File: src/rtl/clock_pkg.sv
// clock_pkg
// Shared definitions for the clock time core and the seven-segment display
// driver that consumes its digits.
//   bcd_t / bcd_pair_t : one BCD digit, and a tens/ones digit pair
//   *_MAX / *_MIN      : legal ranges of the seconds, minutes and hours fields
//   SCAN_*             : refresh_digit encodings used to pick the displayed digit
//   to_bcd_pair        : converts a small integer constant into a BCD pair
//   bcd_pair_inc       : BCD +1 on a pair; the caller handles the field wrap
package clock_pkg;

  typedef logic [3:0] bcd_t;

  typedef struct packed {
    bcd_t tens;
    bcd_t ones;
  } bcd_pair_t;

  localparam bcd_t SEC_TENS_MAX = 4'd5;
  localparam bcd_t MIN_TENS_MAX = 4'd5;
  localparam int   HR24_MAX     = 23;
  localparam int   HR12_MIN     = 1;
  localparam int   HR12_MAX     = 12;

  localparam logic [1:0] SCAN_MIN_1S  = 2'd0;
  localparam logic [1:0] SCAN_MIN_10S = 2'd1;
  localparam logic [1:0] SCAN_HR_1S   = 2'd2;
  localparam logic [1:0] SCAN_HR_10S  = 2'd3;

  function automatic bcd_pair_t to_bcd_pair(input int value);
    bcd_pair_t r;
    r.tens = bcd_t'(value / 10);
    r.ones = bcd_t'(value % 10);
    return r;
  endfunction

  // The tens digit only moves when the ones digit rolls 9 -> 0.
  function automatic bcd_pair_t bcd_pair_inc(input bcd_pair_t v);
    bcd_pair_t r;
    r = v;
    if (v.ones == 4'd9) begin
      r.ones = 4'd0;
      r.tens = v.tens + 4'd1;
    end else begin
      r.ones = v.ones + 4'd1;
    end
    return r;
  endfunction

endpackage

File: src/rtl/button_debounce.sv
// button_debounce
// Turns a raw, bouncing, asynchronous push button into a single-cycle press
// pulse: 2-FF synchroniser, stable-level filter, rising-edge detector.
// Parameter:
//   DEBOUNCE_CYCLES : consecutive equal samples needed to accept a new level
// Ports:
//   clk     : rising-edge clock
//   reset_n : synchronous active-low reset, returns the filter to "released"
//   btn     : raw active-high button input
//   press   : registered one-cycle pulse on each accepted press
module button_debounce
  import clock_pkg::*;
#(
  parameter int DEBOUNCE_CYCLES = 1_000_000
) (
  input  logic clk,
  input  logic reset_n,
  input  logic btn,
  output logic press
);

  localparam int CNT_W = (DEBOUNCE_CYCLES > 1) ? $clog2(DEBOUNCE_CYCLES) : 1;
  localparam logic [CNT_W-1:0] CNT_LAST = CNT_W'(DEBOUNCE_CYCLES - 1);

  logic             sync_a;
  logic             sync_b;
  logic             level;
  logic             level_d;
  logic [CNT_W-1:0] cnt;
  logic             press_q;

  // cnt counts consecutive synchronised samples that disagree with the
  // accepted level; any agreeing sample restarts the count, so a bouncing
  // contact never gets through. The edge detector runs one stage behind the
  // accepted level so the pulse is registered.
  always_ff @(posedge clk) begin
    if (!reset_n) begin
      sync_a  <= 1'b0;
      sync_b  <= 1'b0;
      level   <= 1'b0;
      level_d <= 1'b0;
      cnt     <= '0;
      press_q <= 1'b0;
    end else begin
      sync_a  <= btn;
      sync_b  <= sync_a;
      level_d <= level;
      press_q <= level & ~level_d;
      if (sync_b == level) begin
        cnt <= '0;
      end else if (cnt == CNT_LAST) begin
        level <= sync_b;
        cnt   <= '0;
      end else begin
        cnt <= cnt + CNT_W'(1);
      end
    end
  end

  assign press = press_q;

endmodule

File: src/rtl/clock_time_core.sv
// clock_time_core
// Time-keeping source for the digital clock: divides clk down to a 1 Hz
// advance, keeps hh:mm:ss as BCD digits, applies debounced hour/minute set
// buttons and produces the display scan select.
// Build option: define CLOCK_12H_MODE_EN for a 01..12 hour display with a PM
// flag; otherwise hours run 00..23 and pm is constant 0.
// Parameters: CLK_HZ (prescaler period), DEBOUNCE_CYCLES, REFRESH_BITS.
// Ports:
//   clk, reset_n          : rising-edge clock, synchronous active-low reset
//   run_en                : 1 lets the prescaler count, 0 freezes it
//   btn_hr, btn_min       : raw active-high set buttons
//   sec_*, min_*, hr_*    : BCD time digits (registered)
//   pm                    : PM flag (12 h build only)
//   tick_1hz              : one-cycle pulse in the first cycle of a new second
//   refresh_digit         : top two bits of the free-running refresh counter
module clock_time_core
  import clock_pkg::*;
#(
  parameter int CLK_HZ          = 100_000_000,
  parameter int DEBOUNCE_CYCLES = 1_000_000,
  parameter int REFRESH_BITS    = 20
) (
  input  logic       clk,
  input  logic       reset_n,
  input  logic       run_en,
  input  logic       btn_hr,
  input  logic       btn_min,
  output logic [3:0] sec_1s,
  output logic [3:0] sec_10s,
  output logic [3:0] min_1s,
  output logic [3:0] min_10s,
  output logic [3:0] hr_1s,
  output logic [3:0] hr_10s,
  output logic       pm,
  output logic       tick_1hz,
  output logic [1:0] refresh_digit
);

  localparam int PRESC_W = (CLK_HZ > 1) ? $clog2(CLK_HZ) : 1;
  localparam logic [PRESC_W-1:0] PRESC_LAST = PRESC_W'(CLK_HZ - 1);
  localparam bcd_pair_t SEC_MAX_BCD = {SEC_TENS_MAX, 4'd9};
  localparam bcd_pair_t MIN_MAX_BCD = {MIN_TENS_MAX, 4'd9};

`ifdef CLOCK_12H_MODE_EN
  localparam bcd_pair_t HR_RESET    = to_bcd_pair(HR12_MAX);
  localparam bcd_pair_t HR_TOP_BCD  = to_bcd_pair(HR12_MAX);
  localparam bcd_pair_t HR_LOW_BCD  = to_bcd_pair(HR12_MIN);
  localparam bcd_pair_t HR_NOON_PRE = to_bcd_pair(HR12_MAX - 1);
`else
  localparam bcd_pair_t HR_RESET    = '0;
  localparam bcd_pair_t HR_TOP_BCD  = to_bcd_pair(HR24_MAX);
`endif

  logic [PRESC_W-1:0]      presc;
  logic                    advance;
  logic                    tick_q;
  bcd_pair_t               sec_q;
  bcd_pair_t               min_q;
  bcd_pair_t               hr_q;
  logic                    pm_q;
  logic [REFRESH_BITS-1:0] refresh_cnt;
  logic                    press_hr;
  logic                    press_min;
  logic                    sec_wrap;
  logic                    min_wrap;
  bcd_pair_t               sec_next;
  bcd_pair_t               min_next;
  bcd_pair_t               hr_next;
  logic                    pm_next;

  button_debounce #(.DEBOUNCE_CYCLES(DEBOUNCE_CYCLES)) u_deb_hr (
    .clk     (clk),
    .reset_n (reset_n),
    .btn     (btn_hr),
    .press   (press_hr)
  );

  button_debounce #(.DEBOUNCE_CYCLES(DEBOUNCE_CYCLES)) u_deb_min (
    .clk     (clk),
    .reset_n (reset_n),
    .btn     (btn_min),
    .press   (press_min)
  );

  // Seconds and minutes share the same 00..59 wrap; both the carry path and
  // the minute button use min_next.
  always_comb begin
    sec_wrap = (sec_q == SEC_MAX_BCD);
    min_wrap = (min_q == MIN_MAX_BCD);
    sec_next = sec_wrap ? bcd_pair_t'('0) : bcd_pair_inc(sec_q);
    min_next = min_wrap ? bcd_pair_t'('0) : bcd_pair_inc(min_q);
  end

`ifdef CLOCK_12H_MODE_EN
  // 12 wraps to 01 without touching pm; pm flips only on 11 -> 12.
  always_comb begin
    hr_next = bcd_pair_inc(hr_q);
    pm_next = pm_q;
    if (hr_q == HR_TOP_BCD) begin
      hr_next = HR_LOW_BCD;
    end else if (hr_q == HR_NOON_PRE) begin
      pm_next = ~pm_q;
    end
  end
`else
  always_comb begin
    hr_next = (hr_q == HR_TOP_BCD) ? bcd_pair_t'('0) : bcd_pair_inc(hr_q);
    pm_next = 1'b0;
  end
`endif

  // The prescaler wrap is registered into 'advance' and applied one edge
  // later, so the digits and tick_1hz change together. A press pulse wins
  // over a pending advance (that second is dropped). The minute button also
  // restarts the prescaler and cancels an advance raised in the same edge,
  // so the new minute always starts a full second from :00.
  always_ff @(posedge clk) begin
    if (!reset_n) begin
      presc       <= '0;
      advance     <= 1'b0;
      tick_q      <= 1'b0;
      sec_q       <= '0;
      min_q       <= '0;
      hr_q        <= HR_RESET;
      pm_q        <= 1'b0;
      refresh_cnt <= '0;
    end else begin
      refresh_cnt <= refresh_cnt + REFRESH_BITS'(1);
      tick_q      <= 1'b0;
      advance     <= 1'b0;
      if (run_en) begin
        if (presc == PRESC_LAST) begin
          presc   <= '0;
          advance <= 1'b1;
        end else begin
          presc <= presc + PRESC_W'(1);
        end
      end
      if (press_min || press_hr) begin
        if (press_min) begin
          min_q   <= min_next;
          sec_q   <= '0;
          presc   <= '0;
          advance <= 1'b0;
        end
        if (press_hr) begin
          hr_q <= hr_next;
          pm_q <= pm_next;
        end
      end else if (advance) begin
        tick_q <= 1'b1;
        sec_q  <= sec_next;
        if (sec_wrap) begin
          min_q <= min_next;
          if (min_wrap) begin
            hr_q <= hr_next;
            pm_q <= pm_next;
          end
        end
      end
    end
  end

  assign sec_1s        = sec_q.ones;
  assign sec_10s       = sec_q.tens;
  assign min_1s        = min_q.ones;
  assign min_10s       = min_q.tens;
  assign hr_1s         = hr_q.ones;
  assign hr_10s        = hr_q.tens;
  assign pm            = pm_q;
  assign tick_1hz      = tick_q;
  assign refresh_digit = refresh_cnt[REFRESH_BITS-1 -: 2];

endmodule

File: config.mk
export PLATFORM = ihp-sg13g2
export DESIGN_NAME = clock_time_core
export DESIGN_NICKNAME = d
export VERILOG_FILES = /design/src/rtl/clock_pkg.sv /design/src/rtl/button_debounce.sv /design/src/rtl/clock_time_core.sv
export SDC_FILE = /design/constraint.sdc
export NUM_CORES = 1
export LEC_CHECK = 0
export BUFFER_PORTS_ARGS = -buffer_cell sg13g2_buf_4
export CORE_MARGIN = 24
export CORE_UTILIZATION = 24
export DETAILED_ROUTE_END_ITERATION = 12
export SYNTH_ARGS = -nofsm -noshare
export SYNTH_HDL_FRONTEND = slang
export SYNTH_SLANG_ARGS = --single-unit
export TNS_END_PERCENT = 10
File: constraint.sdc
create_clock -name clk -period 1.3 [get_ports clk]
set_clock_uncertainty 0.05 [all_clocks]
set_input_delay 0.13 -clock clk [delete_from_list [all_inputs] [get_ports clk]]
set_output_delay 0.13 -clock clk [all_outputs]
set_load 0.01 [all_outputs]
==> Word level (Yosys, flattened, before mapping) <==
Cells that the tools add are included.
{ "totals": {"out_inout_bits": 28, "inputBits": 5, "reg_bits": 124} }
{ "op_classes": {"n_reduce_logical": 14, "mux": 35, "n_bitwise": 7, "eq_ne": 13, "add_sub_neg": 10} }
{ "op_table": {"columns": ["cell", "n"], "rows": [
  ["8-bit two-way mux", 15],
  ["27-bit two-way mux", 4],
  ["20-bit by 1-bit adder with 20-bit output (second input constant)", 3],
  ["20-bit equality test (second input constant)", 2],
  ["27-bit by 1-bit adder with 27-bit output (second input constant)", 1],
  ["27-bit equality test (second input constant)", 1],
  ["4-bit by 1-bit adder with 4-bit output (second input constant)", 6],
  ["4-bit two-way mux", 6],
  ["8-bit by 7-bit equality test with 1-bit output (second input constant)", 2],
  ["4-bit equality test (second input constant)", 3],
  ["1-bit two-way mux", 10],
  ["8-bit by 6-bit equality test with 1-bit output (second input constant)", 1],
  ["2-bit AND reduction", 3],
  ["3-bit AND reduction", 2],
  ["2-bit nonzero test", 3],
  ["3-bit OR reduction", 2],
  ["1-bit inverter", 5],
  ["2-bit by 1-bit inequality test with 1-bit output (second input constant)", 2],
  ["4-bit AND reduction", 1],
  ["3-bit nonzero test", 1],
  ["1-bit AND", 2],
  ["1-bit equality test", 2],
  ["2-bit OR reduction", 1],
  ["1-bit logical OR", 1]
]} }

==> Logic depth before layout (Yosys ltp) <==
Gate-level depths: netlist of the first run.
{ "depth": {"word_depth": 7, "ltp_mapped": 8, "mapped_depth_nobuf": 6} }

==> Modules after synthesis <==
From an unflattened synthesis of the first run, not the netlist that was laid out.
{ "unflattened": {"hier_cells": 645, "hier_area_um2": 11343.6} }
{ "modules_own_cells": {"columns": ["mod", "cells_per_inst", "seq_area_each_um2", "area_per_inst_um2", "instances"], "rows": [
  ["clock_time_core", 381, 3576.2, 6626.2, 1],
  ["button_debounce", 132, 1224.7, 2358.7, 2]
]} }

==> Worst setup path before layout of the first run <==
No wires, ideal clock.
{ "synth_timing": {"path_type": "reg-to-reg", "from": "register presc[1]", "to": "register presc[24]", "path_stages_with_launch": 8, "slack_ns": -0.083, "setup_time_ns": 0.120, "n_path_buf": 1, "t_arrival_ns": 1.213, "required_time_ns": 1.130, "synth_period_minus_slack_ns": 1.383, "cell_sequence": "dfrbpq_1 nand4_1 nor3_2 and4_1 buf_8 nand4_1 xor2_1 nor2_2"} }
{ "synth_between": {"elab_chain_len": 5} }
{ "synth_rtl": {"columns": ["item", "line_no", "text"], "rows": [
  ["start: declaration", "clock_time_core.sv:54", "logic [PRESC_W-1:0] presc;"],
  ["start signal: assignment", "clock_time_core.sv:136", "presc <= presc + PRESC_W'(1);"],
  ["27-bit by 1-bit adder with 27-bit output / 27-bit equality test (equally long branches)", "clock_time_core.sv:136, clock_time_core.sv:132", null],
  ["27-bit two-way mux (*)", "clock_time_core.sv:132", "if (presc == PRESC_LAST) begin"],
  ["27-bit two-way mux (*)", "clock_time_core.sv:131", "if (run_en) begin"],
  ["27-bit two-way mux", "clock_time_core.sv:140", "if (press_min) begin"],
  ["27-bit two-way mux (*)", "clock_time_core.sv:139", "if (press_min || press_hr) begin"]
]} }
Every way passes the cells marked *; elsewhere a longest branch is shown, timed or not.
A chain may end at the register's enable or synchronous reset.

==> Worst setup path after layout of the first run <==
{ "layout_timing": {"from": "register min_q (netlist bit min_1s[3])", "to": "register hr_q (netlist bit hr_1s[3])"} }
{ "layout_between": {"elab_chain_len": 3} }
{ "layout_rtl": {"columns": ["item", "line_no", "text"], "rows": [
  ["start: declaration", "clock_time_core.sv:58", "bcd_pair_t min_q;"],
  ["start signal: assignment", "clock_time_core.sv:141", "min_q <= min_next;"],
  ["start signal: assignment", "clock_time_core.sv:154", "min_q <= min_next;"],
  ["8-bit by 7-bit equality test with 1-bit output", "clock_time_core.sv:89", "min_wrap = (min_q == MIN_MAX_BCD);"],
  ["2-bit nonzero test (no source line)", null, null],
  ["4-bit AND reduction (no source line)", null, null],
  ["end signal: assignment", "clock_time_core.sv:147", "hr_q <= hr_next;"],
  ["end signal: assignment", "clock_time_core.sv:156", "hr_q <= hr_next;"],
  ["end: declaration", "clock_time_core.sv:59", "bcd_pair_t hr_q;"]
]} }
No other way between the ends.

==> results of run 1 <==
==> cell families after synthesis <==
group	count (synthesis)	synth area share, %
other	2	0.133
XOR/XNOR	90	12.0
AND/OR/NAND/NOR	302	24.8
AO/OA/AOI/OAI	39	3.28
flip-flops	123	55.3
multiplexers	4	0.666
buffers and inverters	55	3.83
==> layer usage <==
metal | global-route usage [%] | wire [microns] | up-vias
Metal5 | 0 | 0 | -
Metal4 | 0.0378 | 218 | 0
Metal3 | 5.33 | 7050 | 39
Metal2 | 8.68 | 9910 | 1935
Metal1 | - | - | 2596
==> flip-flops by register name (all words and copies together), names as in the netlist, 4 cells and up <==
register / count
sec_10s: 4
u_deb_min.cnt: 20
hr_10s: 4
refresh_cnt: 20
min_1s: 4
sec_1s: 4
hr_1s: 4
min_10s: 4
presc: 27
u_deb_hr.cnt: 20
==> cell type report <==
class	instances	area [sq um]	share of cell area, %
timing repair buffer	148	1410	9.71
sequential	123	6030	41.5
tie	124	900	6.19
clock inverter	5	27.2	0.187
inverter	21	114	0.787
multi-input combinational	435	4530	31.2
clock buffer	51	1520	10.4
==> placed cells by master, fill, tap and decap left out, drive strengths merged, types with 22 or more instances in the layout <==
master | synthesis | routed
buf | 34 | 193
dfrbpq | 123 | 123
inv | 21 | 26
nand2 | 33 | 33
nand3 | 35 | 35
nand4 | 22 | 22
nor2 | 112 | 112
tiehi | 1 | 123
xnor2 | 33 | 33
xor2 | 57 | 57
==> power by group through the flow <==
| stage | Combinational, W | Sequential (W) | Clock [W] |
|---|---|---|---|
| final | 0.000130 | 0.00516 | 0.00510 |
| after global routing | 0.000151 | 0.00516 | 0.00540 |
| after CTS | 0.000125 | 0.00516 | 0.00519 |
| after detailed placement | 0.000112 | 0.00520 | 0 |
| after global placement | 0.000112 | 0.00520 | 0 |
| after floorplan | 0.0000803 | 0.00520 | 0 |
==> through the flow <==
stage	power [W]	setup WS (ns)	std cells	area [sq um]	hold slack, ns
4_1_cts	0.0105	-0.0278	903	14400	0.177
2_1_floorplan	0.00528	-0.0287	737	11800	0.164
3_5_place_dp	0.00532	-0.105	835	12700	0.170
3_3_place_gp	0.00532	-0.0675	835	12700	0.168
5_1_grt	0.0107	-0.152	907	14500	0.182
6_report	0.0104	-0.0573	907	14500	0.176
==> final timing paths <==
path                                                  start                        end  cells past startpoint
worst max-delay path                 min_1s[3]$_SDFFE_PN0P_      hr_1s[3]$_SDFFE_PN0P_                      7
worst min-delay path            u_deb_hr.level_d$_SDFF_PN0_  u_deb_hr.press$_SDFF_PN0_                      1
worst max register to register       min_1s[3]$_SDFFE_PN0P_      hr_1s[3]$_SDFFE_PN0P_                      7
worst min register to register  u_deb_hr.level_d$_SDFF_PN0_  u_deb_hr.press$_SDFF_PN0_                      1
==> repair_timing <==
item / in CTS / in global routing
setup endpoints to repair: 13 / 62
hold buffers: 6 / 0
endpoints found under the hold margin: 11 / 0
setup buffers: 6 / 7
gates resized for setup: 4 / 21
pin swaps: 11 / 18
==> worst register-to-register path, delay by kind of cell, from the launching register on <==
kind | cells | stage delay, ns
buffers and inverters | 1 | 0.14
muxes | 1 | 0.13
and+or+nand+nor | 3 | 0.57
DFF | 1 | 0.17
AOI/OAI and AO/OA | 2 | 0.16
==> flow_summary_export.csv, run 1 <==
group,metric,value,unit
outcome,status,"complete, but fails checks",
outcome,failed_checks,"max-fanout violations, negative setup slack",
worst_setup_path,max_stage_delay,0.28,ns
floorplanning,initial_core_util,24.6,%
detailed_routing,drc_errors,0,
sta,period_needed,1.36,ns
worst_setup_path,crit_type,"reg -> reg",
floorplanning,dieHeight,261,microns
cells_and_area,final_core_utilization,32.9,%
detailed_routing,via_count,4570,
worst_setup_path,arrival,1.54,ns
synth,yosys_register_bits,123,
placement,dp_hpwl,12.6,mm
worst_setup_path,crit_path_start_kind,"flop",
sta,drv_slew,0,
floorplanning,core,44200,sq um
worst_setup_path,crit_buf_inv,1,
sta,slew_headroom,89.6,%
clocking,clock_latency,0.37,ns
power,p_clk_share,49.1,%
grt,grt_max_degree,17,
worst_setup_path,crit_top_cell,"o21ai_1",
cells_and_area,drive_gt1_share,13.3,%
placement,io_buffers,31,
sta,drv_fanout,1,
grt,antenna_found_initial,0,
cells_and_area,n_fill_cell,2881,
synth,yosys-top-cells-count,"123 x dfrbpq_1, 110 x nor2_1, 57 x xor2_1",
synth,synth_area_leaders,"dfrbpq_1 55%, xor2_1 7.6%, nor2_1 7.3%, xnor2_1 4.4%, nand3_1 2.9%",
clocking,h-tree-depth,5,
run,maxCapViolCount,0,
cells_and_area,nets,907,
power,pwr-share-comb,1.3,%
sta,max_freq,0.737,GHz
floorplanning,tap_cells,0,
synth,synth_area,10900,sq um
synth,seq_area_frac_synth,55.3,%
power,power.leakage,1930,nW
worst_setup_path,cp_top_family,"simple AND/OR/NAND/NOR gates",
sta,tightest_slew,0.261,ns
sta,period_share,104,%
worst_setup_path,crit_chain,"nor2b_2 > nand3_1 > nor4_2 > buf_1 > o21ai_1 > mux2_1 > o21ai_1",
sta,finalSetupViolations,8,
detailed_routing,viasPerCell,5.04,
synth,yosysTopAreaCellShare,55.3,%
sta,rsz0062_at_grt,"yes",
detailed_routing,postRouteWirelength,17.2,mm
synth,postSynthCellCount,615,
worst_setup_path,crit_slowest_cell,"nor4_2",
sta,hold_viol_final,0,
detailed_routing,firstDrtPassIters,4,
power,switchingPower,0.00153,W
clocking,clock-sinks,123,
grt,grt_pass1_wl,27.5,mm
cells_and_area,antenna_cells,0,
power,p_per_area,715,nW/um^2
detailed_routing,wire_per_inst,18.9,microns
clocking,cts_tree,"built",
detailed_routing,drtAntennaViolNets,0,
synth,yosysWarnings,1,
synth,synth_most_common_cell,"dfrbpq_1",
power,ir_worst_vdd,7.45,mV
power,p_int,0.00887,W
floorplanning,ioPinCount,33,
floorplanning,die-area,68100,sq um
power,pwr-share-seq,49.7,%
floorplanning,die_w,261,microns
grt,track_usage,3.43,%
cells_and_area,syn_to_final_growth,33.5,%
detailed_routing,first_iter_violations,179,
worst_setup_path,cp_max_fo,3,
sta,setup_ws,-0.0573,ns
worst_setup_path,endpoint_kind,"flop",
synth,syn_area_per_cell,17.7,sq um
power,p_sw_share,14.7,%
placement,place.gp.congestion,0.483,
grt,grt_pass1_vias,4669,
grt,overflow,0,
clocking,cts_root_buf,"buf_8",
synth,yosysUniqueCellTypes,33,
worst_setup_path,worst-r2r-setup-slack,-0.06,ns
clocking,cts_max_path_buffers,3,
synth,yosysTopAreaCell,"dfrbpq_1",
floorplanning,rows,55,
clocking,clkTransAtPathRegs,0.02,ns
sta,setup_tns,-0.297,ns
min_path,min_path_type,"reg -> reg",
clocking,numCtsBuffers,49,
synth,ys.flop_type,"dfrbpq_1",
worst_setup_path,crit_required,1.49,ns
No activity file was read; power rests on OpenSTA's default activity.
==> run 2: changes to the inputs <==
--- a/config.mk
+++ b/config.mk
@@ -9,6 +9,7 @@
 export CORE_MARGIN = 24
 export CORE_UTILIZATION = 24
 export DETAILED_ROUTE_END_ITERATION = 12
+export SLEW_MARGIN = 20
 export SYNTH_ARGS = -nofsm -noshare
 export SYNTH_HDL_FRONTEND = slang
 export SYNTH_SLANG_ARGS = --single-unit
==> constraint.sdc (replaced) <==
create_clock -name clk -period 1.3 [get_ports clk]
set_clock_uncertainty 0.05 [all_clocks]
set_input_delay 0.26 -clock clk [delete_from_list [all_inputs] [get_ports clk]]
set_output_delay 0.26 -clock clk [all_outputs]
set_load 0.01 [all_outputs]
==> flow_summary_export.csv, run 2 (synthesis gave the netlist of run 1 again) <==
group,metric,value,unit
outcome,status,"complete, but fails checks",
outcome,failed_checks,"max-fanout violations, negative setup slack",
clocking,cts_root_buf,"buf_8",
floorplanning,ioPinCount,33,
cells_and_area,antenna_cells,0,
placement,place.gp.congestion,0.484,
detailed_routing,wire_per_inst,18.7,microns
worst_setup_path,arrival,1.50,ns
worst_setup_path,startpoint,"sec_10s[0]$_SDFFE_PN0P_",
run,maxCapViolCount,0,
detailed_routing,wl_metal4,53,microns
worst_setup_path,rr_endpoint,"hr_1s[3]$_SDFFE_PN0P_",
placement,place_ws,-0.161,ns
cells_and_area,largest_reg_flops,27,
sta,period_needed,1.30,ns
sta,hold_viol_final,0,
grt,grt_pass1_vias,4767,
floorplanning,core,44200,sq um
clocking,clock-sinks,123,
cells_and_area,syn_to_final_growth,33.2,%
cells_and_area,drive_gt1_share,15.0,%
sta,hold_slack,0.0446,ns
sta,max_freq,0.766,GHz
detailed_routing,drc_errors,0,
cells_and_area,fin_cells,900,
worst_setup_path,cp_top_family,"simple AND/OR/NAND/NOR gates",
worst_setup_path,worstReg2RegStart,"sec_10s[0]$_SDFFE_PN0P_",
cells_and_area,top_register,"presc",
sta,rsz0062_at_grt,"yes",
cells_and_area,n_fill_cell,2874,
grt,track_usage,3.39,%
power,power.leakage,1930,nW
sta,drv_fanout,1,
cells_and_area,final_area,14500,sq um
cells_and_area,multiInputGateArea,4540,sq um
detailed_routing,metal2Wirelength,9.89,mm
placement,io_buffers,31,
cells_and_area,nets,902,
floorplanning,tap_cells,0,
clocking,numCtsBuffers,49,
clocking,clkTransAtPathRegs,0.02,ns
worst_setup_path,crit_type,"reg -> reg",
worst_setup_path,crit_cells,8,
grt,grt_pass1_wl,28.0,mm
sta,period_share,100,%
detailed_routing,first_iter_violations,170,
clocking,cts_max_path_buffers,3,
sta,finalSetupViolations,1,
detailed_routing,drtAntennaViolNets,0,
sta,drv_slew,0,
placement,dp.cells,827,
floorplanning,dieHeight,261,microns
min_path,min_path_type,"in -> reg",
cells_and_area,final_cell_mix,"123 x tiehi, 120 x dfrbpq_1, 106 x nor2_1",
floorplanning,initial_core_util,24.6,%
power,p_per_area,715,nW/um^2
worst_setup_path,cp_max_fo,4,
sta,slew_headroom,91.6,%
detailed_routing,wl_metal3,6.91,mm
grt,grt_max_degree,17,
placement,dpl_cell_area,12700,sq um
floorplanning,rows,55,
worst_setup_path,crit_required,1.49,ns
power,ir_worst_vdd,6.42,mV
worst_setup_path,crit_chain,"nor2b_2 > nand4_1 > buf_2 > nor4_2 > buf_2 > o21ai_1 > mux2_1 > o21ai_1",
worst_setup_path,max_stage_delay,0.18,ns
worst_setup_path,reg2regPathDepth,8,
worst_setup_path,worst-r2r-setup-slack,-0.005,ns
clocking,clock_latency,0.37,ns
sta,tightest_slew,0.211,ns
detailed_routing,postRouteWirelength,16.9,mm
worst_setup_path,crit_slowest_cell,"dfrbpq_2",
worst_setup_path,crit_path_start_kind,"flop",
detailed_routing,via_count,4547,
floorplanning,die_w,261,microns
floorplanning,die-area,68100,sq um
detailed_routing,firstDrtPassIters,4,
placement,dp_hpwl,11.9,mm
worst_setup_path,crit_buf_inv,2,
clocking,cts_tree,"built",
detailed_routing,viasPerCell,5.05,
cells_and_area,final_core_utilization,32.8,%
cells_and_area,layout_commonest_cell,"tiehi",
cells_and_area,regArea,6030,sq um
grt,overflow,0,
grt,antenna_found_initial,0,
clocking,h-tree-depth,5,
worst_setup_path,endpoint_kind,"flop",
sta,setup_ws,-0.00471,ns
worst_setup_path,crit_end,"hr_1s[3]$_SDFFE_PN0P_",
[run 2: cell types whose count changed in the layout (fill, tap and decap cells not counted), sizes merged]
cell / before / now
buf: 193 / 190
dlygate4sd3: 6 / 2
[run 2: final cells by class]
class                      count  share of cell area, %
tie                          124                   6.21
timing repair buffer         143                   9.57
sequential                   123                   41.6
clock buffer                  49                   10.4
clock inverter                 5                  0.188
inverter                      21                  0.788
multi-input combinational    435                   31.3
[run 2: repair_timing]
| action | 4_1_cts | 5_1_grt |
|---|---|---|
| endpoints found under the hold margin | 2 | 0 |
| gates resized for setup | 8 | 31 |
| hold buffers | 2 | 0 |
| setup endpoints to repair | 13 | 56 |
| setup buffers | 7 | 10 |
| pin swaps | 11 | 28 |
[run 2: power breakdown]
| part | internal, W | switching, W |
|---|---|---|
| Combinational | 0.0000376 | 0.0000884 |
| Clock | 0.00365 | 0.00143 |
| Sequential | 0.00516 | 0.00000791 |
[run 2: per-stage QoR]
| step | setup TNS, ns | total power (W) |
|---|---|---|
| 2_1_floorplan | -0.477 | 0.00528 |
| 3_3_place_gp | -1.50 | 0.00532 |
| 3_5_place_dp | -2.25 | 0.00532 |
| 4_1_cts | -0.0483 | 0.0105 |
| 5_1_grt | -1.46 | 0.0107 |
| 6_report | -0.00471 | 0.0104 |
[run 2: how the worst min path moves through the flow]
stage                                      from                   endpoint  slack (ns)  depth (start not counted)
finish                                  reset_n    sec_10s[2]$_SDFFE_PN0P_        0.04                          2
global route                            reset_n    sec_10s[2]$_SDFFE_PN0P_        0.02                          2
CTS                                     reset_n    sec_10s[2]$_SDFFE_PN0P_        0.04                          2
detailed placement  u_deb_hr.level_d$_SDFF_PN0_  u_deb_hr.press$_SDFF_PN0_        0.17                          1
global placement    u_deb_hr.level_d$_SDFF_PN0_  u_deb_hr.press$_SDFF_PN0_        0.17                          1
floorplan           u_deb_hr.level_d$_SDFF_PN0_  u_deb_hr.press$_SDFF_PN0_        0.16                          1
[run 2: per-layer routing]
metal / part of all wire [%] / GRT usage, % / vias up
Metal1: - / - / 2586
Metal2: 59 / 8.63 / 1941
Metal3: 41 / 5.28 / 20
Metal4: 0.31 / 0 / 0
Metal5: 0 / 0 / -
==> run 3: changes to the inputs <==
--- a/config.mk
+++ b/config.mk
@@ -6,6 +6,7 @@
 export NUM_CORES = 1
 export LEC_CHECK = 0
 export BUFFER_PORTS_ARGS = -buffer_cell sg13g2_buf_4
+export CORE_ASPECT_RATIO = 1.25
 export CORE_MARGIN = 24
 export CORE_UTILIZATION = 24
 export DETAILED_ROUTE_END_ITERATION = 12
==> flow_summary_export.csv, run 3 (synthesis gave the netlist of run 1 again) <==
group,metric,value,unit
detailed_routing,wire_per_inst,18.9,microns
detailed_routing,first_iter_violations,178,
worst_setup_path,crit_buf_inv,1,
sta,hold_slack,0.0437,ns
clocking,cts_root_buf,"buf_8",
clocking,h-tree-depth,5,
cells_and_area,largest_reg_flops,27,
worst_setup_path,arrival,1.51,ns
sta,slew_headroom,89.3,%
clocking,numCtsBuffers,49,
min_path,min_path_type,"in -> reg",
worst_setup_path,max_stage_delay,0.24,ns
power,p_clk_share,49.1,%
floorplanning,initial_core_util,24.4,%
floorplanning,ioPinCount,33,
power,total_power,0.0104,W
worst_setup_path,cp_max_fo,4,
placement,io_buffers,31,
grt,grt_pass1_vias,4553,
worst_setup_path,crit_chain,"nor2b_2 > nand4_1 > nor4_2 > o21ai_1 > buf_1 > o21ai_1 > a21oi_1",
cells_and_area,final_core_utilization,32.3,%
power,pwr-share-seq,49.8,%
sta,max_freq,0.755,GHz
worst_setup_path,crit_slowest_cell,"nor4_2",
grt,grt_max_degree,17,
cells_and_area,n_fill_cell,2908,
detailed_routing,postRouteWirelength,16.8,mm
worst_setup_path,cp_top_family,"simple AND/OR/NAND/NOR gates",
floorplanning,core,44500,sq um
sta,period_share,102,%
placement,place.gp.congestion,0.481,
cells_and_area,antenna_cells,0,
cells_and_area,drive_gt1_share,14.3,%
worst_setup_path,crit_path_start_kind,"flop",
power,power.leakage,1960,nW
detailed_routing,viasPerCell,5.07,
floorplanning,die-area,68300,sq um
sta,setup_ws,-0.0243,ns
grt,overflow,0,
sta,drv_slew,0,
placement,place_ws,-0.129,ns
power,ir_worst_vdd,7.98,mV
worst_setup_path,crit_top_cell,"o21ai_1",
worst_setup_path,crit_required,1.49,ns
detailed_routing,drtAntennaViolNets,0,
worst_setup_path,endpoint_kind,"flop",
sta,rsz0062_at_grt,"yes",
outcome,status,"complete, but fails checks",
clocking,clkTransAtPathRegs,0.02,ns
sta,hold_viol_final,0,
floorplanning,die_w,239,microns
sta,tightest_slew,0.268,ns
power,switchingPower,0.00154,W
clocking,cts_tree,"built",
cells_and_area,multiInputGateArea,4520,sq um
grt,antenna_found_initial,0,
power,p_per_area,722,nW/um^2
power,p_int,0.00884,W
sta,setup_tns,-0.0677,ns
outcome,failed_checks,"max-fanout violations, negative setup slack",
cells_and_area,nets,892,
power,p_sw_share,14.8,%
clocking,clock-sinks,123,
clocking,clock_latency,0.36,ns
cells_and_area,syn_to_final_growth,32.1,%
cells_and_area,top_register,"presc",
cells_and_area,final_cell_mix,"123 x tiehi, 118 x dfrbpq_1, 106 x nor2_1",
floorplanning,tap_cells,0,
detailed_routing,firstDrtPassIters,4,
placement,dp_hpwl,12.4,mm
detailed_routing,via_count,4510,
worst_setup_path,crit_type,"reg -> reg",
power,pwr-share-comb,1.2,%
sta,drv_fanout,1,
grt,grt_pass1_wl,27.5,mm
floorplanning,dieHeight,286,microns
cells_and_area,regArea,6030,sq um
grt,track_usage,3.35,%
detailed_routing,drc_errors,0,
clocking,cts_max_path_buffers,3,
sta,period_needed,1.32,ns
run,maxCapViolCount,0,
floorplanning,rows,62,
cells_and_area,layout_commonest_cell,"tiehi",
sta,finalSetupViolations,6,
[run 3: per-stage QoR]
step	std cells	instance area (sq um)
after floorplan	737	11800
after global placement	827	12700
after detailed placement	827	12700
after CTS	886	14300
after global routing	890	14400
final	890	14400
[run 3: final timing paths]
check	from	end	slack (ns)	cells after the start
max	min_10s[2]$_SDFFE_PN0P_	hr_10s[2]$_SDFFE_PN0P_	-0.02	7
min	reset_n	sec_10s[2]$_SDFFE_PN0P_	0.04	2
max reg2reg	min_10s[2]$_SDFFE_PN0P_	hr_10s[2]$_SDFFE_PN0P_	-0.02	7
min reg2reg	u_deb_hr.level_d$_SDFF_PN0_	u_deb_hr.press$_SDFF_PN0_	0.17	1
[run 3: layer usage]
metal / vias to the layer above / GRT usage (%) / routed length (microns)
Metal2: 1907 / 9.32 / 10400
Metal1: 2573 / - / -
Metal5: - / 0 / 0
Metal4: 0 / 0 / 128
Metal3: 30 / 4.63 / 6360
[run 3: area by class of cell]
| class | count | area share (%) |
|---|---|---|
| tie | 124 | 6.26 |
| inverter | 21 | 0.795 |
| multi-input combinational | 435 | 31.4 |
| clock inverter | 5 | 0.189 |
| clock buffer | 49 | 10.5 |
| sequential | 123 | 41.9 |
| timing repair buffer | 133 | 8.95 |
[run 3: timing repair]
item	in CTS	in global routing
endpoints found under the hold margin	2	0
hold buffers	2	0
resized for setup	5	25
setup buffers	3	4
pin swaps	9	19
setup endpoints to repair	13	65
[run 3: worst reg2reg max path, stage by stage (launching register included)]
cell and delay, ns:
dfrbpq_1 0.17, nor2b_2 0.11, nand4_1 0.18, nor4_2 0.24
o21ai_1 0.17, buf_1 0.11, o21ai_1 0.09, a21oi_1 0.07
[run 3: power groups by stage]
stage,sequential (W),combinational [W],clock [W]
2_1_floorplan,0.00520,0.0000803,0
3_3_place_gp,0.00520,0.000112,0
3_5_place_dp,0.00520,0.000112,0
4_1_cts,0.00516,0.000117,0.00518
5_1_grt,0.00516,0.000141,0.00535
6_report,0.00517,0.000121,0.00510
